$ cat config.mk
export PLATFORM = asap7
export DESIGN_NAME = harmonic_synth_flat
export DESIGN_NICKNAME = d
export VERILOG_FILES = /design/src/rtl/harmonic_synth_pkg.sv /design/src/rtl/harmonic_synth_if.sv /design/src/rtl/harmonic_synth_sincos_rom.sv /design/src/rtl/harmonic_synth.sv /design/src/flat_wrapper.sv
export SDC_FILE = /design/constraint.sdc
export NUM_CORES = 1
export LEC_CHECK = 0
export BUFFER_PORTS_ARGS = -buffer_cell BUFx2_ASAP7_75t_R
export CORE_MARGIN = 1.5
export CORE_UTILIZATION = 60
export CORNER = BC
export CTS_CLUSTER_SIZE = 8
export DETAILED_ROUTE_END_ITERATION = 6
export GPL_TIMING_DRIVEN = 0
export HOLD_SLACK_MARGIN = 8.0
export PLACE_DENSITY = 0.87
export SYNTH_ARGS = -nofsm -noshare
export SYNTH_HDL_FRONTEND = slang
export SYNTH_SLANG_ARGS = --single-unit
$ cat constraint.sdc
# times in ps, capacitances in fF
create_clock -name clk -period 1720 [get_ports clk]
set_input_delay 258 -clock clk [delete_from_list [all_inputs] [get_ports clk]]
set_output_delay 258 -clock clk [all_outputs]
set_load 2 [all_outputs]
$ cat src/rtl/harmonic_synth_pkg.sv
// rtl/harmonic_synth_pkg.sv - shared widths, sweep states and ROM scale for harmonic_synth
package harmonic_synth_pkg;

    localparam int ROM_FS = 32767;

    typedef enum logic [1:0] {
        IDLE,
        ISSUE,
        DRAIN
    } state_t;

    function automatic int prod_width(input int rom_dw, input int coef_w);
        return rom_dw + coef_w + 1;
    endfunction

    function automatic int out_width(input int rom_dw, input int coef_w, input int n_harm);
        return rom_dw + coef_w + 1 + $clog2(n_harm);
    endfunction

endpackage

$ cat src/rtl/harmonic_synth_if.sv
// rtl/harmonic_synth_if.sv - tick, coefficient and sample handshake bundle for harmonic_synth
interface harmonic_synth_if
    import harmonic_synth_pkg::*;
#(
    parameter int N_HARM  = 16,
    parameter int PHASE_W = 8,
    parameter int ROM_DW  = 16,
    parameter int COEF_W  = 4,
    parameter int OUT_W   = out_width(ROM_DW, COEF_W, N_HARM)
) ();
    logic                       sample_tick;
    logic [PHASE_W-1:0]         freq_step;
    logic                       coef_we;
    logic [$clog2(N_HARM)-1:0]  coef_addr;
    logic signed [COEF_W-1:0]   coef_sin;
    logic signed [COEF_W-1:0]   coef_cos;
    logic                       clr_overrun;
    logic                       busy;
    logic                       out_valid;
    logic signed [OUT_W-1:0]    out;
    logic                       overrun;

    modport master (
        output sample_tick, freq_step, coef_we, coef_addr, coef_sin, coef_cos, clr_overrun,
        input  busy, out_valid, out, overrun
    );

    modport slave (
        input  sample_tick, freq_step, coef_we, coef_addr, coef_sin, coef_cos, clr_overrun,
        output busy, out_valid, out, overrun
    );
endinterface

$ cat src/rtl/harmonic_synth_sincos_rom.sv
// rtl/harmonic_synth_sincos_rom.sv - registered sine/cosine lookup built from a quarter-wave table
module sincos_rom
    import harmonic_synth_pkg::*;
#(
    parameter int ROM_AW = 8,
    parameter int ROM_DW = 16
) (
    input  logic                     clk,
    input  logic [ROM_AW-1:0]        address,
    output logic signed [ROM_DW-1:0] sine,
    output logic signed [ROM_DW-1:0] cosine
);
    localparam int Q = 2 ** (ROM_AW - 2);

    // Taylor series in Q30 fixed point, rounded; endpoints land exactly on 0 and full scale.
    function automatic logic signed [ROM_DW-1:0] quarter_sin(input int i);
        longint s, half_pi, x, x2, term, sum, v;
        s       = 64'sd1 << 30;
        half_pi = 64'sd1686629713;
        x       = (half_pi * longint'(i)) / longint'(Q);
        x2      = (x * x) / s;
        term    = x;
        sum     = x;
        for (int n = 1; n <= 8; n++) begin
            term = -((term * x2) / s) / longint'((2 * n) * (2 * n + 1));
            sum  = sum + term;
        end
        v = (sum * longint'(ROM_FS) + s / 2) / s;
        if (v > longint'(ROM_FS)) v = longint'(ROM_FS);
        if (v < 0) v = 0;
        return ROM_DW'(v);
    endfunction

    logic signed [ROM_DW-1:0] tbl [0:Q];

    for (genvar i = 0; i <= Q; i++) begin : g_tbl
        localparam logic signed [ROM_DW-1:0] V = quarter_sin(i);
        assign tbl[i] = V;
    end

    function automatic logic signed [ROM_DW-1:0] wave(input logic [ROM_AW-1:0] a);
        logic [ROM_AW-3:0]        idx;
        logic [ROM_AW-2:0]        mir;
        logic signed [ROM_DW-1:0] mag;
        idx = a[ROM_AW-3:0];
        mir = (ROM_AW-1)'(Q) - {1'b0, idx};
        mag = a[ROM_AW-2] ? tbl[mir] : tbl[{1'b0, idx}];
        return a[ROM_AW-1] ? -mag : mag;
    endfunction

    always_ff @(posedge clk) begin
        sine   <= wave(address);
        cosine <= wave(address + ROM_AW'(Q));
    end
endmodule

$ cat src/rtl/harmonic_synth.sv
// rtl/harmonic_synth.sv - time-multiplexed additive synthesiser, one summed sample per accepted tick
module harmonic_synth
    import harmonic_synth_pkg::*;
#(
    parameter int N_HARM  = 16,
    parameter int PHASE_W = 8,
    parameter int ROM_AW  = 8,
    parameter int ROM_DW  = 16,
    parameter int COEF_W  = 4,
    parameter int OUT_W   = out_width(ROM_DW, COEF_W, N_HARM)
) (
    input logic             clk,
    input logic             reset,
    harmonic_synth_if.slave bus
);
    localparam int AW = $clog2(N_HARM);
    localparam int CW = AW + 1;
    localparam int PW = prod_width(ROM_DW, COEF_W);

    state_t                   state, state_nx;
    logic [CW-1:0]            cnt, cnt_nx;
    logic                     finishing, accept, drop;
    logic [PHASE_W-1:0]       base_phase, snap, hp;
    logic signed [COEF_W-1:0] pend_sin [N_HARM];
    logic signed [COEF_W-1:0] pend_cos [N_HARM];
    logic signed [COEF_W-1:0] pend_sin_nx [N_HARM];
    logic signed [COEF_W-1:0] pend_cos_nx [N_HARM];
    logic signed [COEF_W-1:0] act_sin [N_HARM];
    logic signed [COEF_W-1:0] act_cos [N_HARM];
    logic signed [ROM_DW-1:0] rom_sin, rom_cos;
    logic                     v1, f1, l1, v2, f2, l2, v3;
    logic [AW-1:0]            k1;
    logic signed [PW-1:0]     prod;
    logic signed [OUT_W-1:0]  acc, out_q;
    logic                     out_valid_q, overrun_q;

    // The final drain cycle can take a new tick, so back-to-back sweeps overlap the pipeline tail.
    assign finishing = (state == DRAIN) && (cnt == CW'(2));
    assign accept    = bus.sample_tick && ((state == IDLE) || finishing);
    assign drop      = bus.sample_tick && !accept;

    assign bus.busy      = (state != IDLE);
    assign bus.out_valid = out_valid_q;
    assign bus.out       = out_q;
    assign bus.overrun   = overrun_q;

    always_ff @(posedge clk or posedge reset) begin
        if (reset) begin
            state <= IDLE;
            cnt   <= '0;
        end else begin
            state <= state_nx;
            cnt   <= cnt_nx;
        end
    end

    always_comb begin
        state_nx = state;
        cnt_nx   = cnt;
        case (state)
            IDLE: begin
                if (accept) begin
                    state_nx = ISSUE;
                    cnt_nx   = '0;
                end
            end
            ISSUE: begin
                if (cnt == CW'(N_HARM - 1)) begin
                    state_nx = DRAIN;
                    cnt_nx   = '0;
                end else begin
                    cnt_nx = cnt + 1'b1;
                end
            end
            DRAIN: begin
                if (accept) begin
                    state_nx = ISSUE;
                    cnt_nx   = '0;
                end else if (finishing) begin
                    state_nx = IDLE;
                    cnt_nx   = '0;
                end else begin
                    cnt_nx = cnt + 1'b1;
                end
            end
            default: begin
                state_nx = IDLE;
                cnt_nx   = '0;
            end
        endcase
    end

    always_comb begin
        pend_sin_nx = pend_sin;
        pend_cos_nx = pend_cos;
        if (bus.coef_we && ({1'b0, bus.coef_addr} < CW'(N_HARM))) begin
            pend_sin_nx[bus.coef_addr] = bus.coef_sin;
            pend_cos_nx[bus.coef_addr] = bus.coef_cos;
        end
    end

    always_ff @(posedge clk or posedge reset) begin
        if (reset) begin
            for (int i = 0; i < N_HARM; i++) begin
                pend_sin[i] <= '0;
                pend_cos[i] <= '0;
                act_sin[i]  <= '0;
                act_cos[i]  <= '0;
            end
        end else begin
            pend_sin <= pend_sin_nx;
            pend_cos <= pend_cos_nx;
            if (accept) begin
                act_sin <= pend_sin_nx;
                act_cos <= pend_cos_nx;
            end
        end
    end

    always_ff @(posedge clk or posedge reset) begin
        if (reset) begin
            base_phase <= '0;
            snap       <= '0;
            hp         <= '0;
            overrun_q  <= 1'b0;
        end else begin
            if (accept) begin
                snap       <= base_phase;
                base_phase <= base_phase + bus.freq_step;
                hp         <= base_phase;
            end else if (state == ISSUE) begin
                hp <= hp + snap;
            end
            if (drop) begin
                overrun_q <= 1'b1;
            end else if (bus.clr_overrun) begin
                overrun_q <= 1'b0;
            end
        end
    end

    sincos_rom #(.ROM_AW(ROM_AW), .ROM_DW(ROM_DW)) u_rom (
        .clk     (clk),
        .address (hp[PHASE_W-1 -: ROM_AW]),
        .sine    (rom_sin),
        .cosine  (rom_cos)
    );

    always_ff @(posedge clk or posedge reset) begin
        if (reset) begin
            {v1, f1, l1, v2, f2, l2, v3} <= '0;
            k1          <= '0;
            prod        <= '0;
            acc         <= '0;
            out_q       <= '0;
            out_valid_q <= 1'b0;
        end else begin
            v1 <= (state == ISSUE);
            f1 <= (cnt == '0);
            l1 <= (cnt == CW'(N_HARM - 1));
            k1 <= cnt[AW-1:0];
            v2 <= v1;
            f2 <= f1;
            l2 <= l1;
            if (v1) begin
                prod <= PW'(rom_sin) * PW'(act_sin[k1]) + PW'(rom_cos) * PW'(act_cos[k1]);
            end
            if (v2) begin
                acc <= f2 ? OUT_W'(prod) : acc + OUT_W'(prod);
            end
            v3          <= v2 && l2;
            out_valid_q <= v3;
            if (v3) begin
                out_q <= acc;
            end
        end
    end
endmodule

$ cat src/flat_wrapper.sv
// flat-port wrapper written by rule: the top's interface ports become plain ports
module harmonic_synth_flat import harmonic_synth_pkg::*;
#(
    parameter int N_HARM  = 16,
    parameter int PHASE_W = 8,
    parameter int ROM_AW  = 8,
    parameter int ROM_DW  = 16,
    parameter int COEF_W  = 4,
    parameter int OUT_W   = out_width(ROM_DW, COEF_W, N_HARM)
)
  (clk, reset, bus_sample_tick, bus_freq_step, bus_coef_we, bus_coef_addr, bus_coef_sin, bus_coef_cos, bus_clr_overrun, bus_busy, bus_out_valid, bus_out, bus_overrun);
  harmonic_synth_if #(.N_HARM(N_HARM), .PHASE_W(PHASE_W), .ROM_DW(ROM_DW), .COEF_W(COEF_W), .OUT_W(OUT_W)) bus_i ();
  input logic clk;
  input logic reset;
  input wire logic [$bits(bus_i.sample_tick)-1:0] bus_sample_tick;
  input wire logic [$bits(bus_i.freq_step)-1:0] bus_freq_step;
  input wire logic [$bits(bus_i.coef_we)-1:0] bus_coef_we;
  input wire logic [$bits(bus_i.coef_addr)-1:0] bus_coef_addr;
  input wire logic [$bits(bus_i.coef_sin)-1:0] bus_coef_sin;
  input wire logic [$bits(bus_i.coef_cos)-1:0] bus_coef_cos;
  input wire logic [$bits(bus_i.clr_overrun)-1:0] bus_clr_overrun;
  output wire logic [$bits(bus_i.busy)-1:0] bus_busy;
  output wire logic [$bits(bus_i.out_valid)-1:0] bus_out_valid;
  output wire logic [$bits(bus_i.out)-1:0] bus_out;
  output wire logic [$bits(bus_i.overrun)-1:0] bus_overrun;
  assign bus_i.sample_tick = bus_sample_tick;
  assign bus_i.freq_step = bus_freq_step;
  assign bus_i.coef_we = bus_coef_we;
  assign bus_i.coef_addr = bus_coef_addr;
  assign bus_i.coef_sin = bus_coef_sin;
  assign bus_i.coef_cos = bus_coef_cos;
  assign bus_i.clr_overrun = bus_clr_overrun;
  assign bus_busy = bus_i.busy;
  assign bus_out_valid = bus_i.out_valid;
  assign bus_out = bus_i.out;
  assign bus_overrun = bus_i.overrun;
  harmonic_synth #(.N_HARM(N_HARM), .PHASE_W(PHASE_W), .ROM_AW(ROM_AW), .ROM_DW(ROM_DW), .COEF_W(COEF_W), .OUT_W(OUT_W)) u_core (.clk(clk), .reset(reset), .bus(bus_i));
endmodule
# Word-level counts from Yosys, hierarchy flattened
# Memory sizes are Yosys's and may differ from the RTL's.
# Cells that the tools add are included.
dict set report op_classes {
  bitwise_logic 6
  n_addsub 10
  n_lt_le_gt_ge 7
  n_mul 2
  eq_ne 7
  n_reduce_logical 13
  muxes 39
}
# operator count
set op_table {}
lappend op_table {{$mux W16} 12}
lappend op_table {{$bwmux W64} 2}
lappend op_table {{$mux W64} 2}
lappend op_table {{$mul A16 B4 Y20} 2}
lappend op_table {{$bmux W4 S4} 2}
lappend op_table {{$ge A8 B8 Y1 const B} 4}
lappend op_table {{$neg A16 Y16} 2}
lappend op_table {{$add A25 B21 Y25} 1}
lappend op_table {{$mux W25} 1}
lappend op_table {{$add A21 B21 Y21} 1}
lappend op_table {{$mux W4} 5}
lappend op_table {{$mux W5} 4}
lappend op_table {{$add A8 B8 Y8} 2}
lappend op_table {{$demux W4 S4} 1}
lappend op_table {{$mux W8} 2}
lappend op_table {{$not A6 Y8} 2}
lappend op_table {{$not A7 Y8} 2}
lappend op_table {{$pmux W5 S3} 1}
lappend op_table {{$sub A7 B6 Y7 const A} 2}
lappend op_table {{$ge A5 B5 Y1 const B} 2}
lappend op_table {{$not A4 Y5} 2}
lappend op_table {{$add A8 B7 Y8 const B} 1}
lappend op_table {{$mux W2} 4}
lappend op_table {{$pmux W2 S3} 1}
lappend op_table {{other kinds (16)} 24}
dict set report word_totals {
  romBits 8192
  elab_cells 172
  regBits 403
  out_inout_bits 28
  n_memories 4
  input_bits 25
}
# name depth width read_ports rd_ports_with_merged_regs write_ports line
set memory_table {}
lappend memory_table {{(no name shown)} 128 16 1 0 0 harmonic_synth_sincos_rom.sv:47} ;# mag = a[ROM_AW-2] ? tbl[mir] : tbl[{1'b0, idx}];
lappend memory_table {{(no name shown)} 128 16 1 0 0 harmonic_synth_sincos_rom.sv:47}
lappend memory_table {{(no name shown)} 128 16 1 0 0 harmonic_synth_sincos_rom.sv:47}
lappend memory_table {{(no name shown)} 128 16 1 0 0 harmonic_synth_sincos_rom.sv:47}

# Longest topological paths before layout
# Gate-level depths: netlist (run 1).
dict set report depth {
  word_depth 9
  ltp_mapped 33
  depth_no_buf 30
}

# Cells and area by module
# From an unflattened synthesis (run 1), not the netlist that was laid out.
dict set report hier_totals {
  hier_cells 3102
  hier_area_um2 410.558
}
# mod cells_each n_inst seq_area_each_um2 area_per_inst_um2
set modules_own_cells {}
lappend modules_own_cells {harmonic_synth 2477 1 140.639 341.172}
lappend modules_own_cells {sincos_rom 625 1 9.331 69.386}

# Least setup slack after synthesis (run 1)
# Ideal clock, no wire load.
dict set report synth_path {
  path_kind {register -> register}
  start {register u_core.k1[0]}
  end {register u_core.prod[19]}
  required_time_ps 1704.8
  stages_incl_launch_ff 34
  n_path_buf 3
  setup_ps 15.2
  slack_ps 924.0
  synth_period_minus_slack_ps 796.0
  t_arrival_ps 780.8
  path_cell_list {DFFASRHQNx1 -> BUFx2 -> BUFx2 -> NAND2x1 -> OA211x2 -> OR3x1 -> AND3x1 -> AO21x1 -> BUFx2 -> AND2x2 -> FAx1 -> INVx1 -> FAx1 -> FAx1 -> INVx1 -> NOR2x1 -> FAx1 -> INVx1 -> FAx1 -> INVx1 -> FAx1 -> INVx1 -> FAx1 -> INVx1 -> MAJx2 -> MAJx2 -> OA21x2 -> OA211x2 -> OAI21x1 -> OR4x1 -> OA211x2 -> AOI211x1 -> FAx1 -> AOI21x1}
}
dict set report synth_between {
  elab_chain_len 6
  elab_cells_between_ends 10
  classes_between {add/sub (1); mul (2); mux (6); bitwise (1)}
}
# item line
set synth_lines {}
lappend synth_lines {{start, declared} harmonic_synth.sv:32} ;# logic [AW-1:0] k1;
lappend synth_lines {{start signal, assigned} harmonic_synth.sv:161} ;# k1 <= cnt[AW-1:0];
lappend synth_lines {{$not A4 Y5 (implied by the code) *} harmonic_synth.sv:166} ;# prod <= PW'(rom_sin) * PW'(act_sin[k1]) + PW'(rom_cos) * PW'(act_cos[k1]);
lappend synth_lines {{$bmux W4 S4} harmonic_synth.sv:166}
lappend synth_lines {{$mux W4 (implied by the code) (2 in a row)} harmonic_synth.sv:166}
lappend synth_lines {{$mul A16 B4 Y20} harmonic_synth.sv:166}
lappend synth_lines {{$add A21 B21 Y21 *} harmonic_synth.sv:166}
lappend synth_lines {{end signal, assigned} harmonic_synth.sv:166}
lappend synth_lines {{end, declared} harmonic_synth.sv:33} ;# logic signed [PW-1:0] prod;
# Mark *: on every way between the ends. The rest lies on a longest branch, timed or not. The select of a mux whose other input is x is not followed.
# A chain may end at the register's enable or synchronous reset.

# Final worst setup path (run 1)
# Ends and elaborated chain as after synthesis.

==> results.tsv, run 1 <==
metric	value	unit
min_period	890.7	ps
yosys-top-cells-area	DFFASRHQNx1, OA21x2, AO21x1	
skew	14.08	ps
place_hpwl	6.882	mm
place_congestion	0.6486	
rsz0062_at_grt	false	
clk_pin_slew_worst_paths	8	ps
yosysUniqueCellTypes	47	
io_buffers	50	
route.detailed.drc	0	
nets	3684	
synth.cell_area	414.4	um^2
grt_pass1_wl	14.36	mm
cts_max_level	2	
r2r_slack	829	ps
die_w	29.28	um
avgRoutedWirePerCell	2.430	um
r2r-start	u_core.k1[0]$_DFF_PP0_	
min_path_type	reg -> reg	
yosys.area.top_type	DFFASRHQNx1	
wl_m2	2.819	mm
grt_use_total	0.1272	
holdPathStages	1	
cts_tree	built	
holdBufCountCts	0	
setup_tns	0	ps
area_growth	11.71	%
slew_headroom	0.6150	
dr.pass1.iters	7	
slew_violations	0	
wirelength	9.297	mm
min_from	u_core.f1$_DFF_PP0_	
gr-total-overflow	0	
yosysWarnings	1	
synthCells	3090	
dr.first_iter.drc_count	993	
drv_cap	0	
worstPathMaxFanout	10	
fin_crit_sh	0.5178	
outcome	finished clean	
synth_sequential_area_ratio	0.3619	
cts_setup_buffers	0	
routed_via_density	7.996	
clk_latency	84	ps
ant_nets	0	
critPathMostFrequentCell	FAx1	
ys.flop_type	DFFASRHQNx1	
num_antenna_cells	0	
synth-seq-cells	403	
die_area	857.3	um^2
syn_avg_cell_area	0.1341	um^2
crit_required	1777	ps
grt_max_degree	60	
yosys-top-cells-count	DFFASRHQNx1, AO21x1, NAND2x1, OA21x2, INVx1	
cts_buffers	56	
io_pins	53	
grt_pass1_vias	27160	
critPathKind	reg -> reg	
cts-root-buf	BUFx8	
crit_slowest_cell	FAx1	
synth_top_area_frac	0.3394	
wl_m4	1.535	mm
cts_buffer_depth	3	
clock.fmax	1123	MHz
worstPathBufferInverterCount	9	
hold_path_end	u_core.f2$_DFF_PP0_	
hold_viol	0	
regToRegEndpoint	u_core.prod[19]$_DFFE_PP0P_	
drive_above_1_share	0.3358	
vias	30590	
setup_violations	0	
cpPeakStageDelay	88	ps
core	680.2	um^2
rows	96	
startpoint_type	flip-flop	
cts_sinks	403	
start_util	0.6092	
cts_resized	0	
end_kind	flip-flop	
worst_pin_slew	123.2	ps
synthArstFlopShare	0.9206	
yosysMostFrequentCell	DFFASRHQNx1	
rr_worst_depth	33	
die_h	29.28	um
arrival	947	ps
dr_wl_m3	4.637	mm
cp_top_family	adder cells	
-- cells by family (layout without fill, tap and decap cells) --
family,count (synthesis),count (layout),share of synthesized area
AND/OR/NAND/NOR,962,962,0.2067
AO/OA/AOI/OAI,951,951,0.2447
buffers and inverters,476,601,0.06562
flip-flops,403,403,0.3619
XOR/XNOR,172,172,0.06667
adder cells (fa/ha/maj),125,125,0.05436
other,1,371,0.0001056
-- stage by stage --
| stage | hold WS (ps) | setup slack, ps | std cells | utilization | instance area (um^2) |
|---|---|---|---|---|---|
| 4_1_cts | 30.07 | 832.5 | 3826 | 0.6805 | 462.9 |
| 3_5_place_dp | 36.00 | 843.2 | 3758 | 0.6520 | 443.5 |
| 3_3_place_gp | 35.30 | 545.5 | 3751 | 0.6487 | 441.2 |
| 6_report | 30.53 | 829.3 | 3826 | 0.6805 | 462.9 |
| 5_1_grt | 33.74 | 792.5 | 3826 | 0.6805 | 462.9 |
| 2_1_floorplan | 30.83 | 750.8 | 3460 | - | 430.6 |
-- flip-flops by register name (all words and copies together), names as in the netlist, 21 cells and up --
register,count
u_core.acc,25
u_core.act_cos,64
u_core.act_sin,64
u_core.bus.out,25
u_core.pend_cos,64
u_core.pend_sin,64
u_core.prod,21
-- cells in the final DEF, fill, tap and decap left out, types with 32 or more instances in the layout --
| master | instances |
|---|---|
| FAx1 | 84 |
| MAJx2 | 41 |
| AO22x1 | 41 |
| NAND2x1 | 312 |
| NOR2x1 | 237 |
| DFFASRHQNx1 | 371 |
| BUFx16f | 58 |
| OR2x2 | 84 |
| OAI21x1 | 32 |
| OA21x2 | 300 |
| XOR2x2 | 64 |
| AOI21x1 | 41 |
| INVx1 | 257 |
| AND3x1 | 48 |
| TIEHIx1 | 371 |
| AO32x1 | 43 |
| XNOR2x2 | 105 |
| AO21x1 | 345 |
| BUFx2 | 271 |
| OR3x1 | 64 |
| DFFHQNx1 | 32 |
| OA211x2 | 52 |
| AND2x2 | 167 |
-- routing by layer --
metal	part of all wire	global-route usage	up-vias
M1	-	-	10770
M2	0.30	0.2974	16560
M7	0	0	-
M4	0.17	0.03625	338
M6	0.0016	0	0
M5	0.031	0.02517	19
M3	0.50	0.2639	2904
-- cell type report --
class | count | area (um^2)
fill | 3312 | 217.3
sequential | 403 | 150.0
tie | 371 | 16.23
inverter | 260 | 11.43
clock inverter | 4 | 1.575
timing repair buffer | 57 | 5.890
buffer | 216 | 15.79
tap | 241 | 7.028
clock buffer | 64 | 17.82
multi-input combinational | 2210 | 237.2
-- worst register-to-register path: cells and delay by family (launching register included) --
family	cells	stage delay (ps)
fa+ha+maj	10	338
buf+inv	9	196
compound gates	8	164
simple gates	6	107
flops	1	62
-- worst max-delay path by stage --
stage / startpoint / end / slack [ps] / cells past startpoint
floorplan: reset / u_core.acc[0]$_DFFE_PP0P_ / 751 / 1
global placement: reset / u_core.base_phase[0]$_DFFE_PP0P_ / 546 / 2
detailed placement: u_core.k1[0]$_DFF_PP0_ / u_core.prod[19]$_DFFE_PP0P_ / 843 / 33
CTS: u_core.k1[0]$_DFF_PP0_ / u_core.prod[19]$_DFFE_PP0P_ / 832 / 33
global route: u_core.k1[0]$_DFF_PP0_ / u_core.prod[19]$_DFFE_PP0P_ / 793 / 33
finish: u_core.k1[0]$_DFF_PP0_ / u_core.prod[19]$_DFFE_PP0P_ / 829 / 33
Power of run 1 is left out: the tool's default activity adds up to more than one toggle a clock period on the data nets, which glitch-free logic cannot reach.
==> run 2: changes to the inputs <==
--- a/config.mk
+++ b/config.mk
@@ -5,15 +5,16 @@
 export SDC_FILE = /design/constraint.sdc
 export NUM_CORES = 1
 export LEC_CHECK = 0
+export ABC_AREA = 1
 export BUFFER_PORTS_ARGS = -buffer_cell BUFx2_ASAP7_75t_R
 export CORE_MARGIN = 1.5
-export CORE_UTILIZATION = 60
+export CORE_UTILIZATION = 58
 export CORNER = BC
 export CTS_CLUSTER_SIZE = 8
 export DETAILED_ROUTE_END_ITERATION = 6
 export GPL_TIMING_DRIVEN = 0
 export HOLD_SLACK_MARGIN = 8.0
-export PLACE_DENSITY = 0.87
+export PLACE_DENSITY = 0.88
 export SYNTH_ARGS = -nofsm -noshare
 export SYNTH_HDL_FRONTEND = slang
 export SYNTH_SLANG_ARGS = --single-unit
==> constraint.sdc (replaced) <==
# times in ps, capacitances in fF
create_clock -name clk -period 730 [get_ports clk]
set_input_delay 109.5 -clock clk [delete_from_list [all_inputs] [get_ports clk]]
set_output_delay 109.5 -clock clk [all_outputs]
set_load 2 [all_outputs]
==> run 2 against run 1 <==
Net effect:
- clock-buffer cell count is 13 higher
- worst setup slack lost 850 ps
- register-to-register slack worse by 850 ps
- global-route usage is 0.45 points lower
- worst hold slack lost 0.60 ps
- the flow now finishes with violations (setup timing)
- critical endpoint unchanged
- first-iteration DRC count fell by 24%
- via count down 3.5%
- non-clock buffer count is 21 lower
==> results.tsv, run 2 <==
metric	value	unit	change
dr.first_iter.drc_count	752		-24%
place_ws	-86.60	ps	-929.8 ps
critPathKind	reg -> reg		
synthCells	3152		+2.0%
synth_sequential_area_ratio	0.3664		+0.004460
outcome	complete, but fails checks		
cp_top_family	adder cells		
rows	97		+1.0%
top_layer_used	M7		
placed_area	438.5	um^2	-1.1%
fillers	3165		-4.4%
hold_path_end	u_core.v3$_DFF_PP0_		
cts_max_level	2		unchanged
io_buffers	52		+4.0%
cts_buffers	56		unchanged
post-route-cell-area	463.8	um^2	+0.20%
holdBufCountCts	0		unchanged
yosysMostFrequentCell	AO21x1		
critPathMostFrequentCell	AO21x1		
wirelength	8.965	mm	-3.6%
dr_wl_m3	4.509	mm	-2.8%
end_kind	flip-flop		
grt_pass1_vias	26870		-1.1%
worstPathMaxFanout	10		unchanged
fin_crit_sh	1.034		+0.5160
place_congestion	0.6700		+3.3%
route.detailed.drc	0		unchanged
final_common_cell	AO21x1		
clock.fmax	1325	MHz	+18%
dr.pass1.iters	4		-3
grt_pass1_wl	13.92	mm	-3.1%
ys.flop_type	DFFASRHQNx1		
slew_violations	0		unchanged
core	694.4	um^2	+2.1%
hold_viol	0		unchanged
die_area	874.1	um^2	+2.0%
rr_worst_depth	36		+9.1%
rsz0062_at_grt	true		
ant_nets	0		unchanged
io_pins	53		unchanged
worstPathBufferInverterCount	9		unchanged
place_hpwl	6.733	mm	-2.2%
startpoint	u_core.k1[0]$_DFF_PP0_		
skew	9.920	ps	-4.156 ps
synth-seq-cells	403		unchanged
synthArstFlopShare	0.9206		unchanged
violations	setup timing		
min_from	u_core.l2$_DFF_PP0_		
yosysWarnings	1		unchanged
syn_avg_cell_area	0.1299	um^2	-3.2%
yosys-top-cells-area	DFFASRHQNx1, AO21x1, NOR2x1		
regToRegEndpoint	u_core.prod[19]$_DFFE_PP0P_		
wl_m2	2.710	mm	-3.9%
grt_use_total	0.1227		-0.004456
crit_slowest_cell	FAx1		
r2r-start	u_core.k1[0]$_DFF_PP0_		
fin_ws	-24.69	ps	-854.0 ps
crit_required	789	ps	-987 ps
vias	29510		-3.5%
slew_headroom	0.2035		-0.4115
startpoint_type	flip-flop		
arrival	814	ps	-133 ps
grt_max_degree	94		+57%
routed_via_density	7.482		-6.4%
yosysUniqueCellTypes	43		-8.5%
worst_pin_slew	254.9	ps	+131.7 ps
avgRoutedWirePerCell	2.273	um	-6.5%
drive_above_1_share	0.2537		-0.08213
holdPathStages	1		unchanged
yosys-top-cells-count	AO21x1, INVx1, DFFASRHQNx1, NOR2x1, NAND2x1		
r2r_slack	-25	ps	-854 ps
yosys.area.top_type	DFFASRHQNx1		
num_antenna_cells	0		unchanged
synth_top_area_frac	0.3436		+0.004182
synth.cell_area	409.3	um^2	-1.2%
cts_buffer_depth	3		unchanged
cts_tree	built		
clk_latency	82	ps	-2 ps
area_growth	13.31	%	
min_path_type	reg -> reg		
min_period	754.7	ps	-136.0 ps
cts_sinks	403		unchanged
cpPeakStageDelay	53	ps	-35 ps
start_util	0.5895		-0.01969
die_h	29.57	um	+0.98%
wl_m4	1.457	mm	-5.1%
clk_pin_slew_worst_paths	8	ps	about the same
nets	3788		+2.8%
die_w	29.57	um	+0.98%
gr-total-overflow	0		unchanged
final_cell_mix	AO21x1, INVx1, DFFASRHQNx1, TIEHIx1, NOR2x1		
setup_violations	1		+1
cts-root-buf	BUFx8		
drv_cap	0		unchanged
setup_tns	-24.69	ps	-24.69 ps
[run 2: cell types whose count changed after synthesis, moves of 40 or more]
cell	previous run	this run
INVx1	258	417
NOR2x1	237	371
OA21x2	300	188
AO21x1	345	431
BUFx2	213	128
OR2x2	84	8
XNOR2x2	105	31
AOI21x1	41	111
OAI21x1	32	98
XOR2x2	64	127
OR3x1	64	2
OA211x2	52	12
[run 2: stage by stage]
step           std cells  utilization  hold WS (ps)
6_report            3944       0.6680         29.93
4_1_cts             3927       0.6655         30.69
3_5_place_dp        3821       0.6314         33.45
2_1_floorplan       3522            -         30.83
3_3_place_gp        3817       0.6295         33.08
5_1_grt             3944       0.6680         31.64
[run 2: worst max path at each step]
stage,end,slack [ps],cells after the start
6_report,u_core.prod[19]$_DFFE_PP0P_,-25,36
4_1_cts,u_core.prod[19]$_DFFE_PP0P_,-37,38
2_1_floorplan,u_core.prod[19]$_DFFE_PP0P_,1,41
3_5_place_dp,u_core.prod[19]$_DFFE_PP0P_,-87,41
3_3_place_gp,u_core.prod[19]$_DFFE_PP0P_,-79,41
5_1_grt,u_core.prod[19]$_DFFE_PP0P_,-45,38
[run 2: cells by family after synthesis]
group / after synthesis / share of synthesized area
compound gates: 924 / 0.2303
xor+xnor: 162 / 0.06361
fa+ha+maj: 98 / 0.04637
buf+inv: 573 / 0.07665
flops: 403 / 0.3664
other cells: 1 / 0.0001069
simple gates: 991 / 0.2166
[run 2: cell type report]
cell class	instances	area (um^2)	share of cell area
multi-input combinational	2175	228.6	0.4929
sequential	403	150.0	0.3233
clock buffer	77	19.01	0.04099
inverter	420	18.66	0.04024
tie	371	16.23	0.03499
buffer	149	13.79	0.02974
timing repair buffer	103	9.433	0.02034
tap	243	7.086	0.01528
clock inverter	3	1.021	0.002200
[run 2: repair_timing]
action                     CTS  global route
gates resized for setup     23             7
cloned                       1             0
setup endpoints to repair   10             9
pin swaps                   25            34
setup buffers               28            19
[run 2: metal layers]
metal,GRT usage,up-vias
M1,-,10620
M2,0.2809,15990
M3,0.2568,2616
M4,0.03805,261
M5,0.02394,16
M6,0.0003512,4
M7,0.0007692,-
Power of run 2 is left out for the same reason.
==> run 3: changes to the inputs <==
--- a/config.mk
+++ b/config.mk
@@ -8,13 +8,13 @@
 export ABC_AREA = 1
 export BUFFER_PORTS_ARGS = -buffer_cell BUFx2_ASAP7_75t_R
 export CORE_MARGIN = 1.5
-export CORE_UTILIZATION = 58
+export CORE_UTILIZATION = 40
 export CORNER = BC
 export CTS_CLUSTER_SIZE = 8
 export DETAILED_ROUTE_END_ITERATION = 6
 export GPL_TIMING_DRIVEN = 0
 export HOLD_SLACK_MARGIN = 8.0
-export PLACE_DENSITY = 0.88
+export PLACE_DENSITY = 0.67
 export SYNTH_ARGS = -nofsm -noshare
 export SYNTH_HDL_FRONTEND = slang
 export SYNTH_SLANG_ARGS = --single-unit
==> run 3 against run 2 <==
Net effect:
- clock skew is 3.3 ps higher
- register-to-register slack worse by 10 ps
- sequential cell count stayed put
- the flow still finishes with violations (setup timing)
- sequential share of layout area is 0.16 points lower
- critical path depth is 2 lower
- critical endpoint unchanged
==> results.tsv, run 3 (synthesis results as in run 2) <==
metric	value	unit	change
outcome	complete, but fails checks		
violations	setup timing		
setup_violations	2		+1
io_pins	53		unchanged
gr-total-overflow	0		unchanged
nets	3793		+0.13%
place_hpwl	7.115	mm	+5.7%
fin_ws	-34.86	ps	-10.17 ps
area_growth	13.86	%	
place_ws	-105.3	ps	-18.74 ps
rsz0062_at_grt	true		
grt_busiest_layer	M2		
cts-root-buf	BUFx8		
startpoint_type	flip-flop		
slew_violations	0		unchanged
crit_required	788	ps	about the same
dr.pass1.iters	4		unchanged
cpPeakStageDelay	53	ps	about the same
dr.first_iter.drc_count	727		-3.3%
rows	118		+22%
final_common_cell	AO21x1		
grt_max_degree	106		+13%
worst_hold_slack	33.52	ps	+3.585 ps
grt_util_m2	0.2221		-0.05872
drive_above_1_share	0.2549		+0.001208
die_h	34.99	um	+18%
critPathMostFrequentCell	AO21x1		
post-route-cell-area	466.1	um^2	+0.49%
min_path_type	reg -> reg		
grt_pass1_vias	26080		-2.9%
vias	28910		-2.0%
clock.fmax	1307	MHz	-1.3%
die_w	34.99	um	+18%
die_area	1224	um^2	+40%
cts_max_level	2		unchanged
ant_nets	0		unchanged
r2r-start	u_core.k1[1]$_DFF_PP0_		
use_m3	0.1801		-0.07674
cts_buffer_depth	3		unchanged
holdPathStages	1		unchanged
regToRegEndpoint	u_core.prod[19]$_DFFE_PP0P_		
avgRoutedWirePerCell	2.333	um	+2.6%
final_cell_mix	AO21x1, INVx1, DFFASRHQNx1, TIEHIx1, NOR2x1		
cts_tree	built		
drv_cap	0		unchanged
m4_usage	0.02394		-0.01411
start_util	0.4019		-0.1876
placed_area	440.0	um^2	+0.35%
routed_via_density	7.221		-3.5%
hold_path_end	u_core.v3$_DFF_PP0_		
worst_pin_slew	232.5	ps	-22.39 ps
end_kind	flip-flop		
skew	13.24	ps	+3.323 ps
crit_slowest_cell	FAx1		
route.detailed.drc	0		unchanged
core	1019	um^2	+47%
place_congestion	0.6307		-5.9%
fin_crit_sh	1.048		+0.01394
io_buffers	52		unchanged
rr_worst_depth	34		-5.6%
wirelength	9.337	mm	+4.1%
clk_pin_slew_worst_paths	9	ps	about the same
arrival	823	ps	+9 ps
grt_pass1_wl	14.34	mm	+3.1%
min_from	u_core.l2$_DFF_PP0_		
grt_use_total	0.09023		-0.03248
critPathKind	reg -> reg		
worstPathMaxFanout	10		unchanged
min_period	764.9	ps	+10.17 ps
num_antenna_cells	0		unchanged
r2r_slack	-35	ps	-10 ps
slew_headroom	0.2735		+0.06997
cts_sinks	403		unchanged
hold_viol	0		unchanged
clk_latency	83	ps	about the same
cts_buffers	56		unchanged
run 3: cell type report:
cell class,instances,area (um^2)
timing repair buffer,106,9.564
multi-input combinational,2175,228.6
tap,296,8.631
clock buffer,77,18.76
fill,5101,552.4
tie,371,16.23
clock inverter,4,1.575
buffer,151,14.07
inverter,420,18.66
sequential,403,150.0
run 3: timing repair:
item	4_1_cts	5_1_grt
resized for setup	22	14
pin swaps	29	47
hold buffers	0	0
endpoints found under the setup margin	11	11
setup buffers	27	26
run 3: through the flow:
step,TNS (ps),instances,utilization
2_1_floorplan,0,3522,-
5_1_grt,-155.9,4003,0.4576
3_3_place_gp,-323.3,3870,0.4307
3_5_place_dp,-353.7,3874,0.4320
4_1_cts,-86.57,3981,0.4552
6_report,-36.79,4003,0.4576
run 3: routing by layer:
metal / share of wire / routed length, um
M7: 0 / 0
M6: 0.0012 / 11
M5: 0.023 / 215
M4: 0.11 / 1071
M3: 0.48 / 4494
M2: 0.38 / 3544
run 3: worst max-delay path, delay by kind of cell (launching register included):
kind | cells | cell delay (ps)
flip-flops | 1 | 42
XOR/XNOR | 3 | 74
AO/OA/AOI/OAI | 9 | 141
adder cells (fa/ha/maj) | 4 | 136
AND/OR/NAND/NOR | 9 | 155
buffers and inverters | 9 | 165
run 3: worst max path at each step:
stage / end / slack [ps] / startpoint
final: u_core.prod[19]$_DFFE_PP0P_ / -35 / u_core.k1[1]$_DFF_PP0_
after global routing: u_core.prod[19]$_DFFE_PP0P_ / -68 / u_core.k1[0]$_DFF_PP0_
after CTS: u_core.prod[19]$_DFFE_PP0P_ / -57 / u_core.k1[0]$_DFF_PP0_
after detailed placement: u_core.prod[19]$_DFFE_PP0P_ / -105 / u_core.k1[0]$_DFF_PP0_
after global placement: u_core.prod[19]$_DFFE_PP0P_ / -100 / u_core.k1[0]$_DFF_PP0_
after floorplan: u_core.prod[19]$_DFFE_PP0P_ / 1 / u_core.k1[0]$_DFF_PP0_
Power of run 3 is left out for the same reason.
